--- src/rtl/sb_request_scheduler_pkg.sv ---
// Shared types for the sideband request scheduler: FSM states, cmd_sel codes,
// pend bit positions and the round-robin successor helper.
package usb4_sb_sched_pkg;

  typedef enum logic [1:0] {
    IDLE      = 2'd0,
    ISSUE     = 2'd1,
    WAIT_DONE = 2'd2
  } state_t;

  localparam logic [1:0] SEL_ERR = 2'd0;
  localparam logic [1:0] SEL_WR  = 2'd1;
  localparam logic [1:0] SEL_RD  = 2'd2;
  localparam logic [1:0] SEL_TV  = 2'd3;

  // pend bit index equals the cmd_sel code of the same source
  localparam int PEND_ERR = 0;
  localparam int PEND_WR  = 1;
  localparam int PEND_RD  = 2;
  localparam int PEND_TV  = 3;

  function automatic logic [1:0] rr_next(input logic [1:0] sel);
    case (sel)
      SEL_WR:  return SEL_RD;
      SEL_RD:  return SEL_TV;
      default: return SEL_WR;
    endcase
  endfunction

endpackage

--- src/rtl/sb_request_scheduler_if.sv ---
// Command handshake between the scheduler (master) and the transaction engine (slave).
interface sb_request_scheduler_if;
  logic       cmd_valid;
  logic [1:0] cmd_sel;
  logic       cmd_ready;
  logic       cmd_done;

  modport master (output cmd_valid, cmd_sel, input cmd_ready, cmd_done);
  modport slave  (input cmd_valid, cmd_sel, output cmd_ready, cmd_done);
endinterface

--- src/rtl/sb_request_scheduler_rr_arb.sv ---
// Combinational pick: error always wins, otherwise round-robin over
// write/read/t_valid starting at rr_ptr.
module sb_rr_arb
  import usb4_sb_sched_pkg::*;
(
  input  logic [3:0] pend,
  input  logic [1:0] rr_ptr,
  output logic [1:0] grant_sel,
  output logic [1:0] next_ptr
);

  logic [1:0] c0, c1, c2;

  assign c0 = rr_ptr;
  assign c1 = rr_next(c0);
  assign c2 = rr_next(c1);

  always_comb begin
    grant_sel = SEL_ERR;
    next_ptr  = rr_ptr;
    if (!pend[PEND_ERR]) begin
      if (pend[c0]) begin
        grant_sel = c0;
        next_ptr  = rr_next(c0);
      end else if (pend[c1]) begin
        grant_sel = c1;
        next_ptr  = rr_next(c1);
      end else if (pend[c2]) begin
        grant_sel = c2;
        next_ptr  = rr_next(c2);
      end
    end
  end

endmodule

--- src/rtl/sb_request_scheduler.sv ---
// Latches sideband event pulses as pending requests and issues them one at a
// time to the shared engine. Define SB_SCHED_TIMEOUT_EN to build the WAIT_DONE timeout.
module sb_request_scheduler
  import usb4_sb_sched_pkg::*;
#(
  parameter int TIMEOUT_CYC = 255,
  parameter int TO_W        = 8
) (
  input  logic                   clk,
  input  logic                   reset,
  input  logic                   s_read_pul,
  input  logic                   s_write_pul,
  input  logic                   trans_error_pul,
  input  logic                   t_valid_pul,
  sb_request_scheduler_if.master cmd,
  output logic [3:0]             pend,
  output logic                   busy,
  output logic                   overrun,
  output logic                   timeout
);

  state_t     state;
  logic [1:0] rr_ptr, grant_sel, next_ptr;
  logic [3:0] pul, clr;
  logic       expire;

  assign pul = {t_valid_pul, s_read_pul, s_write_pul, trans_error_pul};

  always_comb begin
    clr = '0;
    if (state == ISSUE && cmd.cmd_ready) clr[cmd.cmd_sel] = 1'b1;
  end

  sb_rr_arb u_arb (
    .pend      (pend),
    .rr_ptr    (rr_ptr),
    .grant_sel (grant_sel),
    .next_ptr  (next_ptr)
  );

  // A pulse on the clearing edge re-arms the flag without counting as overrun.
  always_ff @(posedge clk or posedge reset) begin
    if (reset) begin
      pend    <= '0;
      overrun <= 1'b0;
    end else begin
      pend    <= (pend & ~clr) | pul;
      overrun <= |(pul & pend & ~clr);
    end
  end

`ifdef SB_SCHED_TIMEOUT_EN
  logic [TO_W-1:0] cnt;

  assign expire = (cnt == TO_W'(TIMEOUT_CYC - 1)) && !cmd.cmd_done;

  always_ff @(posedge clk or posedge reset) begin
    if (reset) begin
      cnt     <= '0;
      timeout <= 1'b0;
    end else begin
      timeout <= (state == WAIT_DONE) && expire;
      cnt     <= (state == WAIT_DONE) ? cnt + 1'b1 : '0;
    end
  end
`else
  logic unused_cfg;

  assign unused_cfg = ^{TIMEOUT_CYC, TO_W};
  assign expire     = 1'b0;
  assign timeout    = 1'b0;
`endif

  always_ff @(posedge clk or posedge reset) begin
    if (reset) begin
      state         <= IDLE;
      cmd.cmd_valid <= 1'b0;
      cmd.cmd_sel   <= SEL_ERR;
      busy          <= 1'b0;
      rr_ptr        <= SEL_WR;
    end else begin
      case (state)
        IDLE: if (|pend) begin
          cmd.cmd_sel   <= grant_sel;
          rr_ptr        <= next_ptr;
          cmd.cmd_valid <= 1'b1;
          busy          <= 1'b1;
          state         <= ISSUE;
        end
        ISSUE: if (cmd.cmd_ready) begin
          cmd.cmd_valid <= 1'b0;
          state         <= WAIT_DONE;
        end
        WAIT_DONE: if (cmd.cmd_done || expire) begin
          busy  <= 1'b0;
          state <= IDLE;
        end
        default: state <= IDLE;
      endcase
    end
  end

endmodule

--- src/flat_wrapper.sv ---
// flat-port wrapper written by rule: the top's interface ports become plain ports
module sb_request_scheduler_flat import usb4_sb_sched_pkg::*;
#(
  parameter int TIMEOUT_CYC = 255,
  parameter int TO_W        = 8
)
  (clk, reset, s_read_pul, s_write_pul, trans_error_pul, t_valid_pul, pend, busy, overrun, timeout, cmd_cmd_valid, cmd_cmd_sel, cmd_cmd_ready, cmd_cmd_done);
  sb_request_scheduler_if cmd_i ();
  input  logic clk;
  input  logic reset;
  input  logic s_read_pul;
  input  logic s_write_pul;
  input  logic trans_error_pul;
  input  logic t_valid_pul;
  output logic [3:0] pend;
  output logic busy;
  output logic overrun;
  output logic timeout;
  output wire logic [$bits(cmd_i.cmd_valid)-1:0] cmd_cmd_valid;
  output wire logic [$bits(cmd_i.cmd_sel)-1:0] cmd_cmd_sel;
  input wire logic [$bits(cmd_i.cmd_ready)-1:0] cmd_cmd_ready;
  input wire logic [$bits(cmd_i.cmd_done)-1:0] cmd_cmd_done;
  assign cmd_cmd_valid = cmd_i.cmd_valid;
  assign cmd_cmd_sel = cmd_i.cmd_sel;
  assign cmd_i.cmd_ready = cmd_cmd_ready;
  assign cmd_i.cmd_done = cmd_cmd_done;
  sb_request_scheduler #(.TIMEOUT_CYC(TIMEOUT_CYC), .TO_W(TO_W)) u_core (.clk(clk), .reset(reset), .s_read_pul(s_read_pul), .s_write_pul(s_write_pul), .trans_error_pul(trans_error_pul), .t_valid_pul(t_valid_pul), .cmd(cmd_i), .pend(pend), .busy(busy), .overrun(overrun), .timeout(timeout));
endmodule
--- config.mk ---
export PLATFORM = asap7
export DESIGN_NAME = sb_request_scheduler_flat
export DESIGN_NICKNAME = d
export VERILOG_FILES = /design/src/rtl/sb_request_scheduler_pkg.sv /design/src/rtl/sb_request_scheduler_if.sv /design/src/rtl/sb_request_scheduler_rr_arb.sv /design/src/rtl/sb_request_scheduler.sv /design/src/flat_wrapper.sv
export SDC_FILE = /design/constraint.sdc
export NUM_CORES = 1
export LEC_CHECK = 0
export ABC_AREA = 0
export ABC_CLOCK_PERIOD_IN_PS = 280
export BUFFER_PORTS_ARGS = -buffer_cell BUFx2_ASAP7_75t_R
export CAP_MARGIN = 20
export CORE_ASPECT_RATIO = 0.9
export CORE_MARGIN = 1
export CORE_UTILIZATION = 48
export CORNER = WC
export DETAILED_ROUTE_END_ITERATION = 8
export PLACE_DENSITY = 0.76
export SLEW_MARGIN = 0
export SYNTH_ARGS = -nofsm -noshare
export SYNTH_HDL_FRONTEND = slang
export SYNTH_SLANG_ARGS = --single-unit
--- constraint.sdc ---
# times in ps, capacitances in fF
create_clock -name clk -period 280 [get_ports clk]
set_input_delay 14 -clock clk [delete_from_list [all_inputs] [get_ports clk]]
set_output_delay 14 -clock clk [all_outputs]
set_load 0.5 [all_outputs]
* Yosys cells after proc, flatten, opt, wreduce, memory -nomap -nowiden
Cells that the tools add are included.
** Operators by class
- Eq/ne operators :: 11
- Magnitude comparators :: 5
- Bitwise gates (word level) :: 6
- Mux-type cells :: 28
- Reduce and logical (&&, ||, !) cells :: 13
** Operators by type and width (number)
- $mux W2 :: 10
- $and A4 B4 Y4 :: 3
- $lt A2 B3 Y1 const B :: 4
- $pmux W2 S2 :: 3
- $reduce_and A3 Y1 :: 3
- $eq A2 B1 Y1 const B :: 4
- $eq A2 B2 Y1 const B :: 4
- $reduce_or A4 Y1 :: 2
- $mux W1 :: 7
- $bmux W1 S2 :: 3
- $pmux W2 S3 :: 1
- $mux W4 :: 1
- $ne A2 B2 Y1 const B :: 2
- $not A4 Y4 :: 1
- $or A4 B4 Y4 :: 1
- $pmux W1 S2 :: 2
- $reduce_and A4 Y1 :: 1
- $reduce_bool A2 Y1 :: 2
- $reduce_bool A3 Y1 :: 1
- $demux W1 S2 :: 1
- $ge A2 B1 Y1 const B :: 1
- $logic_and A1 B1 Y1 :: 2
- $logic_not A2 Y1 :: 1
- $ne A2 B1 Y1 const B :: 1
- 2 further kinds :: 2
** Storage, ports and cells
- Input port bits :: 8
- Word-level logic and storage cells :: 70
- Output and inout bits :: 10
- Flip-flop bits (word level) :: 13

* Depth between registers and ports, before layout
Gate-level depths: netlist of run 1.
- Depth after elaboration :: 10
- Gate-level depth with buffers :: 5
- Mapped depth without buffers :: 4

* By module
From an unflattened synthesis of run 1, not the netlist that was laid out.
** Unflattened totals
- Cells, all modules :: 87
- Area total of the unflattened synthesis :: 11.227 µm²
** By module, submodules not included
- sb_request_scheduler :: area each 8.981 µm², cells each 63, sequential area each 4.928 µm², times used 1
- sb_rr_arb :: area each 2.245 µm², cells each 24, sequential area each 0.000 µm², times used 1

* Worst setup path before layout of run 1
No wires, ideal clock.
- Path kind :: register to register
- From :: reg u_core.pend[1]
- To :: reg u_core.rr_ptr[0]
- Arrival time :: 276.0 ps
- Setup time :: 35.3 ps
- Required time :: 244.7 ps
- Path buffers :: 0
- Cell stages (with the launch flop) :: 5
- Clock period less this slack :: 311.3 ps
- Slack :: -31.3 ps
- Cells stage by stage :: DFFASRHQNx1 -> AND4x1 -> OR3x1 -> AOI21x1 -> AO22x1
** Between the ends
- Word-level cells in the longest chain between the ends :: 4
- Elaborated cells between the ends (all ways) :: 11
- Classes of those cells :: mux: 8; reduce/logical: 3
** RTL lines
- start, declared :: line sb_request_scheduler.sv:16 : output logic [3:0] pend,
- start signal, assigned :: line sb_request_scheduler.sv:47 : pend <= (pend & ~clr) | pul;
- $bmux W1 S2 (on tied branches) :: line sb_request_scheduler_rr_arb.sv:22, sb_request_scheduler_rr_arb.sv:25, sb_request_scheduler_rr_arb.sv:28
- $mux W1 (on tied branches) :: line sb_request_scheduler_rr_arb.sv:22, sb_request_scheduler_rr_arb.sv:25, sb_request_scheduler_rr_arb.sv:28
- $reduce_bool A3 Y1 (no line) or $mux W2 (tied branches)
- $reduce_and A4 Y1 (no line) or $mux W2 (tied branches)
- end signal, assigned :: line sb_request_scheduler.sv:85 : rr_ptr <= next_ptr;
- end, declared :: line sb_request_scheduler.sv:23 : logic [1:0] rr_ptr, grant_sel, next_ptr;
Several ways; a longest one is shown, not always the timed one. The select of a mux whose other input is x is not followed.
A chain may end at the register's enable or synchronous reset.

* Final worst setup path of run 1
- From :: reg u_core.state[1]
- To :: reg u_core.rr_ptr[0]
** Between the ends
- Word-level cells in the longest chain between the ends :: 2
** RTL lines
- start, declared :: line sb_request_scheduler.sv:22 : state_t state;
- start signal, assigned :: line sb_request_scheduler.sv:76 : state <= IDLE;
- start signal, assigned :: line sb_request_scheduler.sv:88 : state <= ISSUE;
- start signal, assigned :: line sb_request_scheduler.sv:92 : state <= WAIT_DONE;
- $logic_not A2 Y1 :: line sb_request_scheduler.sv:82 : case (state)
- $reduce_and A4 Y1 (no line)
Every way passes these cells.

==> results of run 1 <==
==> cell usage in the layout (no fill, tap or decap), types with 4 or more instances in the layout <==
master / count
BUFx2_ASAP7_75t_R: 38
BUFx3_ASAP7_75t_R: 15
AO21x1_ASAP7_75t_R: 13
DFFASRHQNx1_ASAP7_75t_R: 13
TIEHIx1_ASAP7_75t_R: 13
INVx1_ASAP7_75t_R: 7
INVx2_ASAP7_75t_R: 5
BUFx6f_ASAP7_75t_R: 5
OR2x2_ASAP7_75t_R: 4
==> area by class of cell <==
type	instances	area, um2	area share [%]
clock buffers	4	0.292	1.75
inverters	14	0.744	4.47
multi-input cells	46	4.62	27.8
flip-flops and latches	13	4.93	29.6
well taps	32	0.933	5.60
tie cells	14	0.612	3.68
repair buffers	54	4.52	27.1
==> state kept, by name, indices dropped and copies added, names as in the netlist <==
| name | count |
|---|---|
| u_core.cmd.cmd_sel | 2 |
| u_core.overrun | 1 |
| u_core.pend | 4 |
| u_core.rr_ptr | 2 |
| u_core.cmd.cmd_valid | 1 |
| u_core.busy | 1 |
| u_core.state | 2 |
==> cell usage after synthesis, drive strengths merged <==
library cell	number
INV	14
AO21	13
DFFASRHQN	13
NAND2	5
OR2	4
AOI21	3
BUF	3
NOR2	3
OA211	3
OR3	3
OR4	3
AND3	2
AND2	1
AND4	1
AND5	1
AO221	1
AO22	1
OA21	1
OAI21	1
TIEHI	1
TIELO	1
==> timing repair <==
action,4_1_cts,5_1_grt
endpoints found under the setup margin,13,16
pin swaps,10,7
hold endpoints to repair,18,2
hold buffers,6,2
resized for setup,11,17
setup buffers,8,9
==> where the power goes <==
group | leakage (nW) | internal, mW | switching, mW
clock | 3.77 | 0.0113 | 0.0145
combinational | 161 | 0.0763 | 0.0572
sequential | 34.6 | 0.0623 | 0.0152
==> cells by family after synthesis <==
group	Yosys count	synth area share [%]
simple gates	23	20.7
buf+inv	17	8.68
compound gates	23	22.4
other cells	2	0.840
flops	13	47.3
==> worst register-to-register path: stages, from the launching register on <==
cell,delay [ps]
DFFASRHQNx1_ASAP7_75t_R,111
BUFx3_ASAP7_75t_R,44
NAND2x2_ASAP7_75t_R,15
OR3x1_ASAP7_75t_R,53
AOI21x1_ASAP7_75t_R,27
AO22x1_ASAP7_75t_R,38
==> final timing paths <==
kind | end | depth (start not counted) | startpoint | slack, ps
worst max-delay path | u_core.rr_ptr[0]$_DFFE_PP1P_ | 5 | u_core.state[1]$_DFFE_PP0P_ | -34
worst min-delay path | u_core.pend[2]$_DFF_PP0_ | 3 | s_read_pul | 3
worst max register to register | u_core.rr_ptr[0]$_DFFE_PP1P_ | 5 | u_core.state[1]$_DFFE_PP0P_ | -34
worst min register to register | u_core.cmd.cmd_valid$_DFFE_PP0P_ | 2 | u_core.cmd.cmd_valid$_DFFE_PP0P_ | 104
max in group asynchronous | u_core.rr_ptr[0]$_DFFE_PP1P_ | 3 | reset | 180
min in group asynchronous | u_core.pend[0]$_DFF_PP0_ | 3 | reset | 14
==> routing by layer <==
layer | share of wire [%] | routed length, um | vias up
M1 | - | - | 379
M2 | 32 | 87 | 550
M3 | 52 | 141 | 80
M4 | 9.9 | 27 | 18
M5 | 5.9 | 16 | 0
M6 | 0 | 0 | 0
M7 | 0 | 0 | -
==> results.md, run 1 <==
Run status:
- The flow ran to the end, but the final reports show violations.
- The final reports fail on negative setup slack.

Clock tree:
- Clock tree synthesis selected as its root buffer the cell BUFx2_ASAP7_75t_R.
- The number of H-tree levels is 1.
- The clock slew at the register clock pins of the worst setup and hold paths is 39 ps.
- The number of sinks on the clock net is 13.
- The CTS tree is done.
- The number of CTS-inserted buffers is 3.
- In this run the deepest clock path goes through 2 buffers.
- The latest clock arrival within the worst-skew pair is 63 ps.

Floorplan:
- The floorplan step defined a die boundary enclosing 44.3 um2.
- The boundary pin count is 18.
- The die is 6.42 um tall.
- The area of the core is 21.0 um2.
- The width of the chip is 6.91 um.
- The count of standard-cell rows is 16.
- The starting density of the core is 49.6%.

STA:
- The worst pin sits at a relative slew slack of 43.7%.
- The final worst slack is -33.8 ps.
- The final period utilization is 112%.
- The maximum clock skew at final layout is 4.99 ps.
- For the finished layout, the period the worst path requires is 314 ps.
- Hold timing on the final database bottoms out at a slack of 2.76 ps.
- The number of failing setup endpoints in the final timing report is 11.
- For the pin with the worst max-slew slack, the measured transition is 180 ps.
- The number of max-slew violations in the final report is 0.
- Setup repair after global routing could not meet its margin everywhere.
- The maximum frequency from static timing analysis is 3190 MHz.
- In the final timing run, aggregate negative setup slack is -240 ps.
- The total count of hold-check failures in the final report is 0.

Detailed routing:
- The initial detailed-routing violation count is 16.
- The antenna violation net count after detailed routing is 0.
- The first detailed-routing pass ran for 2 iterations.
- The via total after detailed routing is 1027.
- The average via count per standard cell is 5.80.
- The residual DRC count is 0.
- After detailed routing, the total wire length is 272 um.
- The average detailed-routed wire length per instance is 1.54 um.

GRT:
- In the global route stage, M2 resource usage came out at 13.1%.
- The number of global-route vias before repair is 955.
- Entering global routing, the biggest net connects 14 pins.
- The routing layer with the top usage in global route is M3.
- The sum of overflow across all layers after global routing is 0.
- For this run, global-route usage on M3 was measured as 15.9%.
- The first-pass GRT wire length is 404 um.
- The global router's overall resource usage is 7.29%.
- The M4 demand-to-capacity share in global routing is 2.29%.

Synthesis:
- The synthesized area is 10.4 um2.
- The post-synthesis cell type count is 24.
- After synthesis, flip-flops and latches occupy 47.3% of the total area.
- The synthesized area per cell is 0.133 um2.
- The number of synthesized register bits is 13.
- For this run, the number of Yosys warnings is 1.
- After synthesis, the cell types taking the most area are DFFASRHQNx1_ASAP7_75t_R (47%), AO21x1_ASAP7_75t_R (11%), INVx1_ASAP7_75t_R (5.0%).
- Of all cell types, the one taking the most synthesized area is DFFASRHQNx1_ASAP7_75t_R.
- The fraction of synthesized cell area taken by the top area cell type is 47.3%.
- The synthesized instance count is 78.

Power:
- The maximum VDD drop is 6.23 mV.
- The power consumption is 0.237 mW.
- Summed over all cells, the static leakage comes to 199 nW.
- For this design the ratio of total power to cell area is 14200 mW/mm2.

Finish:
- The area of all placed cells without fillers is 16.7 um2.
- The proportion of layout cells with a drive suffix above 1 is 53.1%.
- After the flow finishes, the layout carries non-filler instances totaling 177.
- The area growth from synthesis to layout is 59.9%.
- Counting the fill cells in the layout gives 93.
- Cells fill 79.3% of the core in the end.
- The number of nets in the finished design is 154.
- The diode insertion count for antenna repair is 0.

Critical path:
- The kind of start point of the critical path is a register.
- STA puts the critical path data required time at 317 ps.
- The worst path buffer plus inverter count is 1.
- The slowest stage of the critical path is the DFFASRHQNx1_ASAP7_75t_R cell.
- The largest single stage delay on the critical path is 111 ps.
- The critical path data arrival time is 351 ps.
- Walking the worst path, the cells encountered are BUFx3 > NAND2x2 > OR3x1 > AOI21x1 > AO22x1.
- The kind of cell adding the most delay to the critical path is flip-flops.
- The maximum fanout along the worst path is 3.
- The worst setup path is of the register to register kind.
- STA classifies the critical path endpoint as a register.

Place:
- Summed over all nets, the half-perimeter wirelength after detailed placement is 176 um.
- The number of buffers added on ports is 16.
- The global placer's final weighted congestion is 0.510.
- The post-place instance area is 13.9 um2.
- The pre-CTS worst setup slack is -36.3 ps.
- Counting tap cells, the placed design contains a total of 150 instances.

Worst hold path:
- The type of the worst min-delay path is input port to register.

Flow run:
- Max-cap violations in this run came to 0.
Note: power is estimated with default switching activity, not from simulation.
==> run 2, diff against run 1 <==
--- a/config.mk
+++ b/config.mk
@@ -5,16 +5,17 @@
 export SDC_FILE = /design/constraint.sdc
 export NUM_CORES = 1
 export LEC_CHECK = 0
-export ABC_AREA = 0
+export ABC_AREA = 1
 export ABC_CLOCK_PERIOD_IN_PS = 280
 export BUFFER_PORTS_ARGS = -buffer_cell BUFx2_ASAP7_75t_R
 export CAP_MARGIN = 20
 export CORE_ASPECT_RATIO = 0.9
 export CORE_MARGIN = 1
-export CORE_UTILIZATION = 48
+export CORE_UTILIZATION = 50
 export CORNER = WC
 export DETAILED_ROUTE_END_ITERATION = 8
 export PLACE_DENSITY = 0.76
+export SKIP_CTS_REPAIR_TIMING = 1
 export SLEW_MARGIN = 0
 export SYNTH_ARGS = -nofsm -noshare
 export SYNTH_HDL_FRONTEND = slang
==> run 2 against run 1 <==
  * The flow still finishes with violations (negative setup slack)
  * Utilization shrank 5.4 points
  * Sequential share of layout area shrank 4.9 points
  * Register-to-register slack worse by 42 ps
  * Synthesized cell count grew 44%
  * Combinational power increased by 70%
  * Non-clock buffer count shrank 3
  * Flip-flop and latch count unchanged
  * Clock-buffer cell count stayed put
  * Largest power group unchanged
  * Highest routed layer unchanged
==> results.md, run 2 <==
Worst hold path:
- The source of the worst hold timing path is trans_error_pul.
- The worst hold endpoint is u_core.pend[0]$_DFF_PP0_.
- The min-delay analysis places its worst path in the category input port to register.
- The hold-critical path depth is 4 (+1).

Critical path:
- The maximum fanout along the worst path is 6 (+3).
- The kind of start point of the critical path is a register.
- The kind of cell adding the most delay to the critical path is flip-flops.
- The worst register-to-register path begins at u_core.rr_ptr[0]$_DFFE_PP1P_.
- The number of cell instances on the worst register-to-register path came to 8 (+3).
- The worst endpoint required time is 314 ps (-3 ps).
- The critical path data arrival time came to 390 ps (+39 ps).
- In this run the critical register-to-register path is captured at u_core.rr_ptr[1]$_DFFE_PP0P_.
- The signal on the critical path passes through BUFx6f > INVx11 > NOR2x2 > OAI21x1 > NAND2x2 > OAI21x1 > XOR2x2 > OAI21x1.
- The classification of the worst setup path is register to register.
- The maximum single-stage delay on the critical path is 97 ps (-14 ps).
- The sort of element at the end of the critical path is a register.
- The setup slack of the worst register-to-register path is -76 ps (-42 ps).
- For this design, the slowest cell found on the critical path is DFFASRHQNx1_ASAP7_75t_R.
- The worst path buffer plus inverter count is 2 (+1).
- The cell that appears most often on the critical path is OAI21x1_ASAP7_75t_R.

Detailed routing:
- The residual DRC count is 0 (unchanged).
- The number of optimization iterations in the first detailed-route pass came to 3 (+1).
- The post-detailed-routing wire length is 264 um (-2.9%).
- The initial detailed-routing violation count is 21 (+5).
- The average via count per standard cell was 4.97 (-14%).
- The antenna violation net count after detailed routing is 0 (unchanged).
- The via total after detailed routing is 1053 (+2.5%).
- The average detailed-routed wire length per instance is 1.25 um (-19%).

Floorplan:
- The starting density of the core is 52.8% (+3.2 points).
- The area of the core is 27.0 um2 (+29%).
- The width of the chip was 7.63 um (+10%).
- The overall die height is 7.07 um (+10%).
- The die area is 53.9 um2 (+22%).
- The count of standard-cell rows is 18 (+2).
- The boundary pin count is 18 (unchanged).

Clock tree:
- The CTS tree is done.
- The clock slew at the register clock pins of the worst setup and hold paths came to 38 ps (about the same).
- The number of H-tree levels was 1 (unchanged).
- The number of CTS-inserted buffers is 3 (unchanged).
- The number of buffers on the longest clock path was 2 (unchanged).
- The number of sinks on the clock net is 13 (unchanged).
- The buffer cell driving the clock tree root is BUFx2_ASAP7_75t_R.
- The latest clock arrival within the worst-skew pair is 60 ps (-3 ps).

Power:
- The leakage power figure is 231 nW (+16%).
- The maximum VDD drop is 7.94 mV (+27%).
- The power spent charging and discharging nets was 0.147 mW (+69%).
- The proportion of power drawn by combinational gates is 70.6% (+14 points).
- The net switching share of the total power came to 45.5% (+8.8 points).
- The share of power burned in the clock network came to 7.7% (-3.2 points).
- The design internal power was 0.176 mW (+17%).
- The ratio of total power to cell area came to 16200 mW/mm2 (+14%).
- The share of total power in sequential cells was 21.7% (-11 points).

Synthesis:
- The simple-gate share of the synthesized area was 31.7% (+11 points).
- The largest family of logic cells by synthesized area is simple AND/OR/NAND/NOR gates.
- The post-synthesis cell type count is 25 (+4.2%).
- The share of the synthesized area in compound gates (AO/OA/AOI/OAI) is 17.4% (-5.0 points).
- Of all cell types, the one taking the most synthesized area is DFFASRHQNx1_ASAP7_75t_R.
- The number of synthesized register bits is 13 (unchanged).
- The post-synthesis share of cell area spent on xor and xnor gates is 2.35% (+2.4 points).
- The post-synthesis sequential area ratio is 34.6% (-13 points).
- In the post-synthesis netlist, the cell with the most instances is INVx1_ASAP7_75t_R.
- The number of warnings printed during yosys synthesis was 1 (unchanged).
- The fraction of synthesized cell area taken by the top area cell type was 34.6% (-13 points).
- The synthesized instance count was 112 (+44%).
- The async set-or-reset flop fraction in the synthesized netlist is 100% (unchanged).
- The synthesized area per cell is 0.127 um2 (-4.6%).
- The post-synthesis share of cell area spent on full adders, half adders and majority gates is 0% (unchanged).
- The most used flip-flop cell after synthesis is DFFASRHQNx1_ASAP7_75t_R.
- The synthesized area is 14.3 um2 (+37%).
- In the post-synthesis netlist, the biggest area contributors are DFFASRHQNx1_ASAP7_75t_R (35%), NAND2x1_ASAP7_75t_R (12%), OAI21x1_ASAP7_75t_R (9.0%).
- In the synthesized netlist, the cells that appear most often are INVx1_ASAP7_75t_R (24), NAND2x1_ASAP7_75t_R (19), DFFASRHQNx1_ASAP7_75t_R (13), OAI21x1_ASAP7_75t_R (11), AO21x1_ASAP7_75t_R (5).

STA:
- The final worst slack is -75.9 ps (-42.2 ps).
- The maximum frequency from static timing analysis came to 2810 MHz (-12%).
- The maximum clock skew at final layout was 4.59 ps (-0.397 ps).
- The aggregate negative setup slack is -473 ps (-233 ps).
- The number of max-slew violations in the final report is 0 (unchanged).
- The final period utilization was 127% (+15 points).
- The slew of the pin with the lowest slew margin is 178 ps (-2.32 ps).
- The hold slack is 4.14 ps (+1.38 ps).
- The headroom to the max-slew limit is 44.4% (+0.73 points).
- The number of failing setup endpoints in the final timing report is 15 (+4).
- The post-layout minimum cycle time was 356 ps (+42.2 ps).
- Setup repair after global routing could not meet its margin everywhere.
- The total count of hold-check failures in the final report is 0 (unchanged).

Place:
- The post-placement cell count was 198 (+32%).
- The global placer's final weighted congestion is 0.502 (-1.6%).
- The number of buffers added on ports is 16 (unchanged).
- The half-perimeter wire length after placement came to 217 um (+24%).

Finish:
- The count of non-filler cells in the finished layout came to 212 (+20%).
- The number of fillers in the final layout is 136 (+46%).
- The register with the most flip-flops is u_core.pend.
- From synthesis to final layout, the design area changed by 40.1%.
- The number of nets in the finished design is 185 (+20%).
- The flip-flop count of the largest register, all copies and words added is 4 (unchanged).
- The proportion of layout cells with a drive suffix above 1 is 43.2% (-9.9 points).
- Leaving out fill and tap cells, the most frequent cell in the layout is BUFx2_ASAP7_75t_R.
- The diode insertion count for antenna repair is 0 (unchanged).
- In the layout the commonest cells are BUFx2_ASAP7_75t_R (41), INVx1_ASAP7_75t_R (22), NAND2x1_ASAP7_75t_R (18).

Run status:
- The run finished, with violations left.
- The checks that failed: negative setup slack.

GRT:
- The sum of overflow across all layers after global routing was 0 (unchanged).
- The number of global-route vias before repair is 1002 (+4.9%).
- The global router's overall resource usage is 6.00% (-1.3 points).
- The pin count of the biggest net entering global routing is 14 (unchanged).
- The first-pass GRT wire length is 412 um (+2.0%).

Flow run:
- The number of max-capacitance violations reported is 0 (unchanged).
-- run 2: changes by cell type in the layout (fill, tap and decap cells not counted), sizes merged, moves of 4 or more --
cell / previous run / this run
INV: 14 / 28
OR2: 4 / 0
AO21: 13 / 5
NAND2: 5 / 23
NOR2: 3 / 7
NOR3: 0 / 4
OAI21: 1 / 11
-- run 2: worst max path at each step --
stage	from	endpoint	slack, ps	cells past startpoint
final	u_core.rr_ptr[0]$_DFFE_PP1P_	u_core.rr_ptr[1]$_DFFE_PP0P_	-76	8
after global routing	u_core.rr_ptr[0]$_DFFE_PP1P_	u_core.rr_ptr[1]$_DFFE_PP0P_	-87	8
after CTS	u_core.rr_ptr[0]$_DFFE_PP1P_	u_core.rr_ptr[1]$_DFFE_PP0P_	-76	8
after detailed placement	u_core.rr_ptr[0]$_DFFE_PP1P_	u_core.rr_ptr[1]$_DFFE_PP0P_	-76	8
after global placement	u_core.rr_ptr[0]$_DFFE_PP1P_	u_core.rr_ptr[1]$_DFFE_PP0P_	-70	8
after floorplan	u_core.rr_ptr[0]$_DFFE_PP1P_	u_core.rr_ptr[1]$_DFFE_PP0P_	-69	8
-- run 2: kinds of logic after synthesis --
| family | count (synthesis) |
|---|---|
| compound gates | 22 |
| xor+xnor | 2 |
| other cells | 2 |
| simple gates | 42 |
| flops | 13 |
| buf+inv | 31 |
-- run 2: through the flow --
step / setup WS, ps / area (um2) / utilization (%) / total power [mW]
after floorplan: -69.0 / 14.9 / - / 0.238
after global placement: -70.5 / 18.6 / 69.0 / 0.282
after detailed placement: -75.7 / 18.6 / 69.0 / 0.288
after CTS: -75.6 / 18.9 / 70.1 / 0.312
after global routing: -87.2 / 20.0 / 73.9 / 0.337
final: -75.9 / 20.0 / 73.9 / 0.323
-- run 2: final cells by class --
class	instances	area [um2]	share of cell area, %
tap	36	1.05	5.26
tie	14	0.612	3.07
sequential	13	4.93	24.7
clock buffer	4	0.292	1.46
multi-input combinational	66	7.41	37.1
timing repair buffer	51	4.21	21.1
inverter	28	1.47	7.37
-- run 2: metal layers --
layer | track usage, % | vias to the layer above | routed length [um]
M7 | 0 | - | 0
M6 | 0 | 0 | 0
M5 | 1.42 | 0 | 5
M4 | 2.06 | 10 | 22
M3 | 13.8 | 47 | 147
M2 | 11.7 | 549 | 88
M1 | - | 447 | -
-- run 2: tightest hold or removal path, cell delays in order --
cell	delay (ps)
BUFx2_ASAP7_75t_R	23
BUFx2_ASAP7_75t_R	26
INVx1_ASAP7_75t_R	15
NAND2x1_ASAP7_75t_R	14
-- run 2: power by group through the flow --
stage | logic [mW] | clock network [mW] | registers [mW]
2_1_floorplan | 0.166 | 0 | 0.0725
3_3_place_gp | 0.211 | 0 | 0.0711
3_5_place_dp | 0.216 | 0 | 0.0715
4_1_cts | 0.217 | 0.0252 | 0.0702
5_1_grt | 0.239 | 0.0270 | 0.0711
6_report | 0.228 | 0.0249 | 0.0702
==> run 3, diff against run 2 <==
--- a/config.mk
+++ b/config.mk
@@ -9,12 +9,14 @@
 export ABC_CLOCK_PERIOD_IN_PS = 280
 export BUFFER_PORTS_ARGS = -buffer_cell BUFx2_ASAP7_75t_R
 export CAP_MARGIN = 20
+export CELL_PAD_IN_SITES_DETAIL_PLACEMENT = 1
+export CELL_PAD_IN_SITES_GLOBAL_PLACEMENT = 1
 export CORE_ASPECT_RATIO = 0.9
 export CORE_MARGIN = 1
-export CORE_UTILIZATION = 50
+export CORE_UTILIZATION = 39
 export CORNER = WC
 export DETAILED_ROUTE_END_ITERATION = 8
-export PLACE_DENSITY = 0.76
+export PLACE_DENSITY_LB_ADDON = 0.1
 export SKIP_CTS_REPAIR_TIMING = 1
 export SLEW_MARGIN = 0
 export SYNTH_ARGS = -nofsm -noshare
==> run 3 against run 2 <==
  * The run still ends with negative setup slack unresolved
  * Critical path depth stayed put
  * Fmax is 1.7% lower
  * Clock power is 3% higher
  * Combinational power is 5% higher
  * Utilization is 13 points lower
  * Sequential share of layout area is 0.99 points lower
  * Flip-flop and latch count stayed put
==> results.md, run 3 (synthesized netlist as in run 2, its figures left out) <==
Detailed routing:
- The antenna violation net count after detailed routing was 0 (unchanged).
- The residual DRC count is 0 (unchanged).
- The initial detailed-routing violation count was 13 (-38%).
- The M2 routed wirelength after detailed routing was 119 um (+35%).
- The post-detailed-routing wire length came to 313 um (+19%).
- The via total after detailed routing is 1087 (+3.2%).
- The M3 wirelength from detailed routing came to 161 um (+9.5%).
- The average detailed-routed wire length per instance was 1.40 um (+12%).
- The number of optimization iterations in the first detailed-route pass is 3 (unchanged).
- The total M4 wirelength after detailed routing is 20 um (-9.1%).
- The average via count per standard cell is 4.85 (-2.3%).

Place:
- The post-placement cell count is 203 (+2.5%).
- The number of buffers added on ports is 16 (unchanged).
- The half-perimeter wire length after placement is 237 um (+9.2%).
- The global placer's final weighted congestion was 0.483 (-3.8%).

Clock tree:
- The number of H-tree levels is 1 (unchanged).
- The cell sitting at the root of the clock tree is a BUFx2_ASAP7_75t_R.
- The latest clock arrival within the worst-skew pair is 62 ps (+2 ps).
- The number of CTS-inserted buffers came to 3 (unchanged).
- The number of buffers on the longest clock path is 2 (unchanged).
- The number of sinks on the clock net is 13 (unchanged).
- TritonCTS built the clock tree.
- The clock slew at the register clock pins of the worst setup and hold paths is 38 ps (about the same).

Critical path:
- The sort of element at the end of the critical path is a register.
- The maximum fanout along the worst path is 6 (unchanged).
- The worst endpoint required time is 316 ps (about the same).
- The classification of the worst setup path is register to register.
- The kind of start point of the critical path is a register.
- The critical path data arrival time is 398 ps (+7 ps).
- The setup slack of the worst register-to-register path is -82 ps (-6 ps).

Power:
- The ratio of total power to cell area is 16200 mW/mm2 (about the same).
- The leakage power figure was 248 nW (+7.6%).
- The maximum VDD drop is 3.39 mV (-57%).

Floorplan:
- The overall die height is 7.74 um (+9.5%).
- The width of the chip was 8.37 um (+9.8%).
- The count of standard-cell rows is 20 (+2).
- The area of the core is 34.1 um2 (+26%).
- The boundary pin count is 18 (unchanged).
- The starting density of the core came to 41.8% (-11 points).
- The die area came to 64.8 um2 (+20%).

STA:
- The final worst slack is -82.0 ps (-6.13 ps).
- The total count of hold-check failures in the final report is 0 (unchanged).
- The number of failing setup endpoints in the final timing report was 15 (unchanged).
- The slew of the pin with the lowest slew margin came to 180 ps (+2.60 ps).
- Setup repair after global routing could not meet its margin everywhere.
- The number of max-slew violations in the final report came to 0 (unchanged).
- The headroom to the max-slew limit was 43.6% (-0.81 points).
- The post-layout minimum cycle time is 362 ps (+6.13 ps).
- The maximum frequency from static timing analysis is 2760 MHz (-1.7%).
- The final period utilization was 129% (+2.2 points).
- The maximum clock skew at final layout is 4.69 ps (+0.0991 ps).

Run status:
- The flow ran to the end, but the final reports show violations.
- The final reports fail on negative setup slack.

GRT:
- The number of global-route vias before repair came to 1074 (+7.2%).
- The global router's overall resource usage is 5.91% (-0.090 points).
- The sum of overflow across all layers after global routing was 0 (unchanged).
- The first-pass GRT wire length is 463 um (+12%).
- The pin count of the biggest net entering global routing was 14 (unchanged).

Finish:
- The library cells used most frequently in the layout, excluding fill and tap cells, are BUFx2_ASAP7_75t_R (47), INVx1_ASAP7_75t_R (19), NAND2x1_ASAP7_75t_R (18).
- The layout overhead on the synthesized area is 45.9%.
- The most frequent standard cell in the layout excluding fill and tap cells is BUFx2_ASAP7_75t_R.
- The diode insertion count for antenna repair was 0 (unchanged).
- The final cell utilization of the core is 61.0% (-13 points).
- The proportion of layout cells with a drive suffix above 1 came to 47.3% (+4.1 points).
- The flip-flop count of the largest register, all copies and words added is 4 (unchanged).
- The number of fillers in the final layout is 280 (+110%).
- The number of nets in the finished design is 193 (+4.3%).
- The count of non-filler cells in the finished layout is 224 (+5.7%).
- u_core.pend holds more flip-flops than any other register.

Flow run:
- The number of max-capacitance violations reported was 0 (unchanged).

Worst hold path:
- The type of the worst min-delay path is input port to register.
==> run 3: cell type report <==
| type | count | area [um2] | share of cell area, % |
|---|---|---|---|
| Clock buffer | 4 | 0.292 | 1.40 |
| Multi-Input combinational cell | 66 | 7.41 | 35.6 |
| Inverter | 28 | 1.52 | 7.29 |
| Timing Repair Buffer | 59 | 4.88 | 23.5 |
| Tie cell | 14 | 0.612 | 2.94 |
| Tap cell | 40 | 1.17 | 5.61 |
| Sequential cell | 13 | 4.93 | 23.7 |
==> run 3: critical path, cell delays in order (launching register included) <==
cell and delay, ps:
DFFASRHQNx1_ASAP7_75t_R 100, BUFx6f_ASAP7_75t_R 45, INVx11_ASAP7_75t_R 16, NOR2x2_ASAP7_75t_R 14, OAI21x1_ASAP7_75t_R 37, NAND2x2_ASAP7_75t_R 31
OAI21x1_ASAP7_75t_R 23, XOR2x2_ASAP7_75t_R 45, OAI21x1_ASAP7_75t_R 21
==> run 3: per-stage QoR <==
stage | setup WS (ps) | hold WS [ps] | setup TNS, ps | power [mW] | cell area, um2
finish | -82.0 | 5.02 | -533 | 0.336 | 20.8
global route | -94.0 | 4.28 | -707 | 0.352 | 20.8
CTS | -83.7 | -26.5 | -622 | 0.316 | 19.1
detailed placement | -83.1 | 49.2 | -467 | 0.290 | 18.9
global placement | -76.9 | 49.1 | -417 | 0.287 | 18.9
floorplan | -69.0 | 20.9 | -339 | 0.238 | 14.9
==> run 3: power by group <==
| part | total (mW) | switching [mW] | internal [mW] |
|---|---|---|---|
| registers | 0.0708 | 0.0102 | 0.0605 |
| logic | 0.240 | 0.129 | 0.111 |
| clock network | 0.0256 | 0.0143 | 0.0113 |
| total | 0.336 | 0.153 | 0.183 |
==> run 3: layer usage <==
| metal | part of all wire (%) | GRT usage (%) |
|---|---|---|
| M2 | 38 | 11.9 |
| M3 | 51 | 12.2 |
| M4 | 6.4 | 2.49 |
| M5 | 3.8 | 2.33 |
| M6 | 0 | 0 |
| M7 | 0 | 0 |
==> run 3: path summary, 6_finish.rpt <==
| check | start | endpoint | cells after the start |
|---|---|---|---|
| worst max-delay path | u_core.rr_ptr[0]$_DFFE_PP1P_ | u_core.rr_ptr[1]$_DFFE_PP0P_ | 8 |
| worst min-delay path | cmd_cmd_done | u_core.state[1]$_DFFE_PP0P_ | 4 |
| worst max register to register | u_core.rr_ptr[0]$_DFFE_PP1P_ | u_core.rr_ptr[1]$_DFFE_PP0P_ | 8 |
| worst min register to register | u_core.busy$_DFFE_PP0P_ | u_core.busy$_DFFE_PP0P_ | 2 |
| max in group asynchronous | reset | u_core.rr_ptr[0]$_DFFE_PP1P_ | 3 |
| min in group asynchronous | reset | u_core.pend[1]$_DFF_PP0_ | 3 |
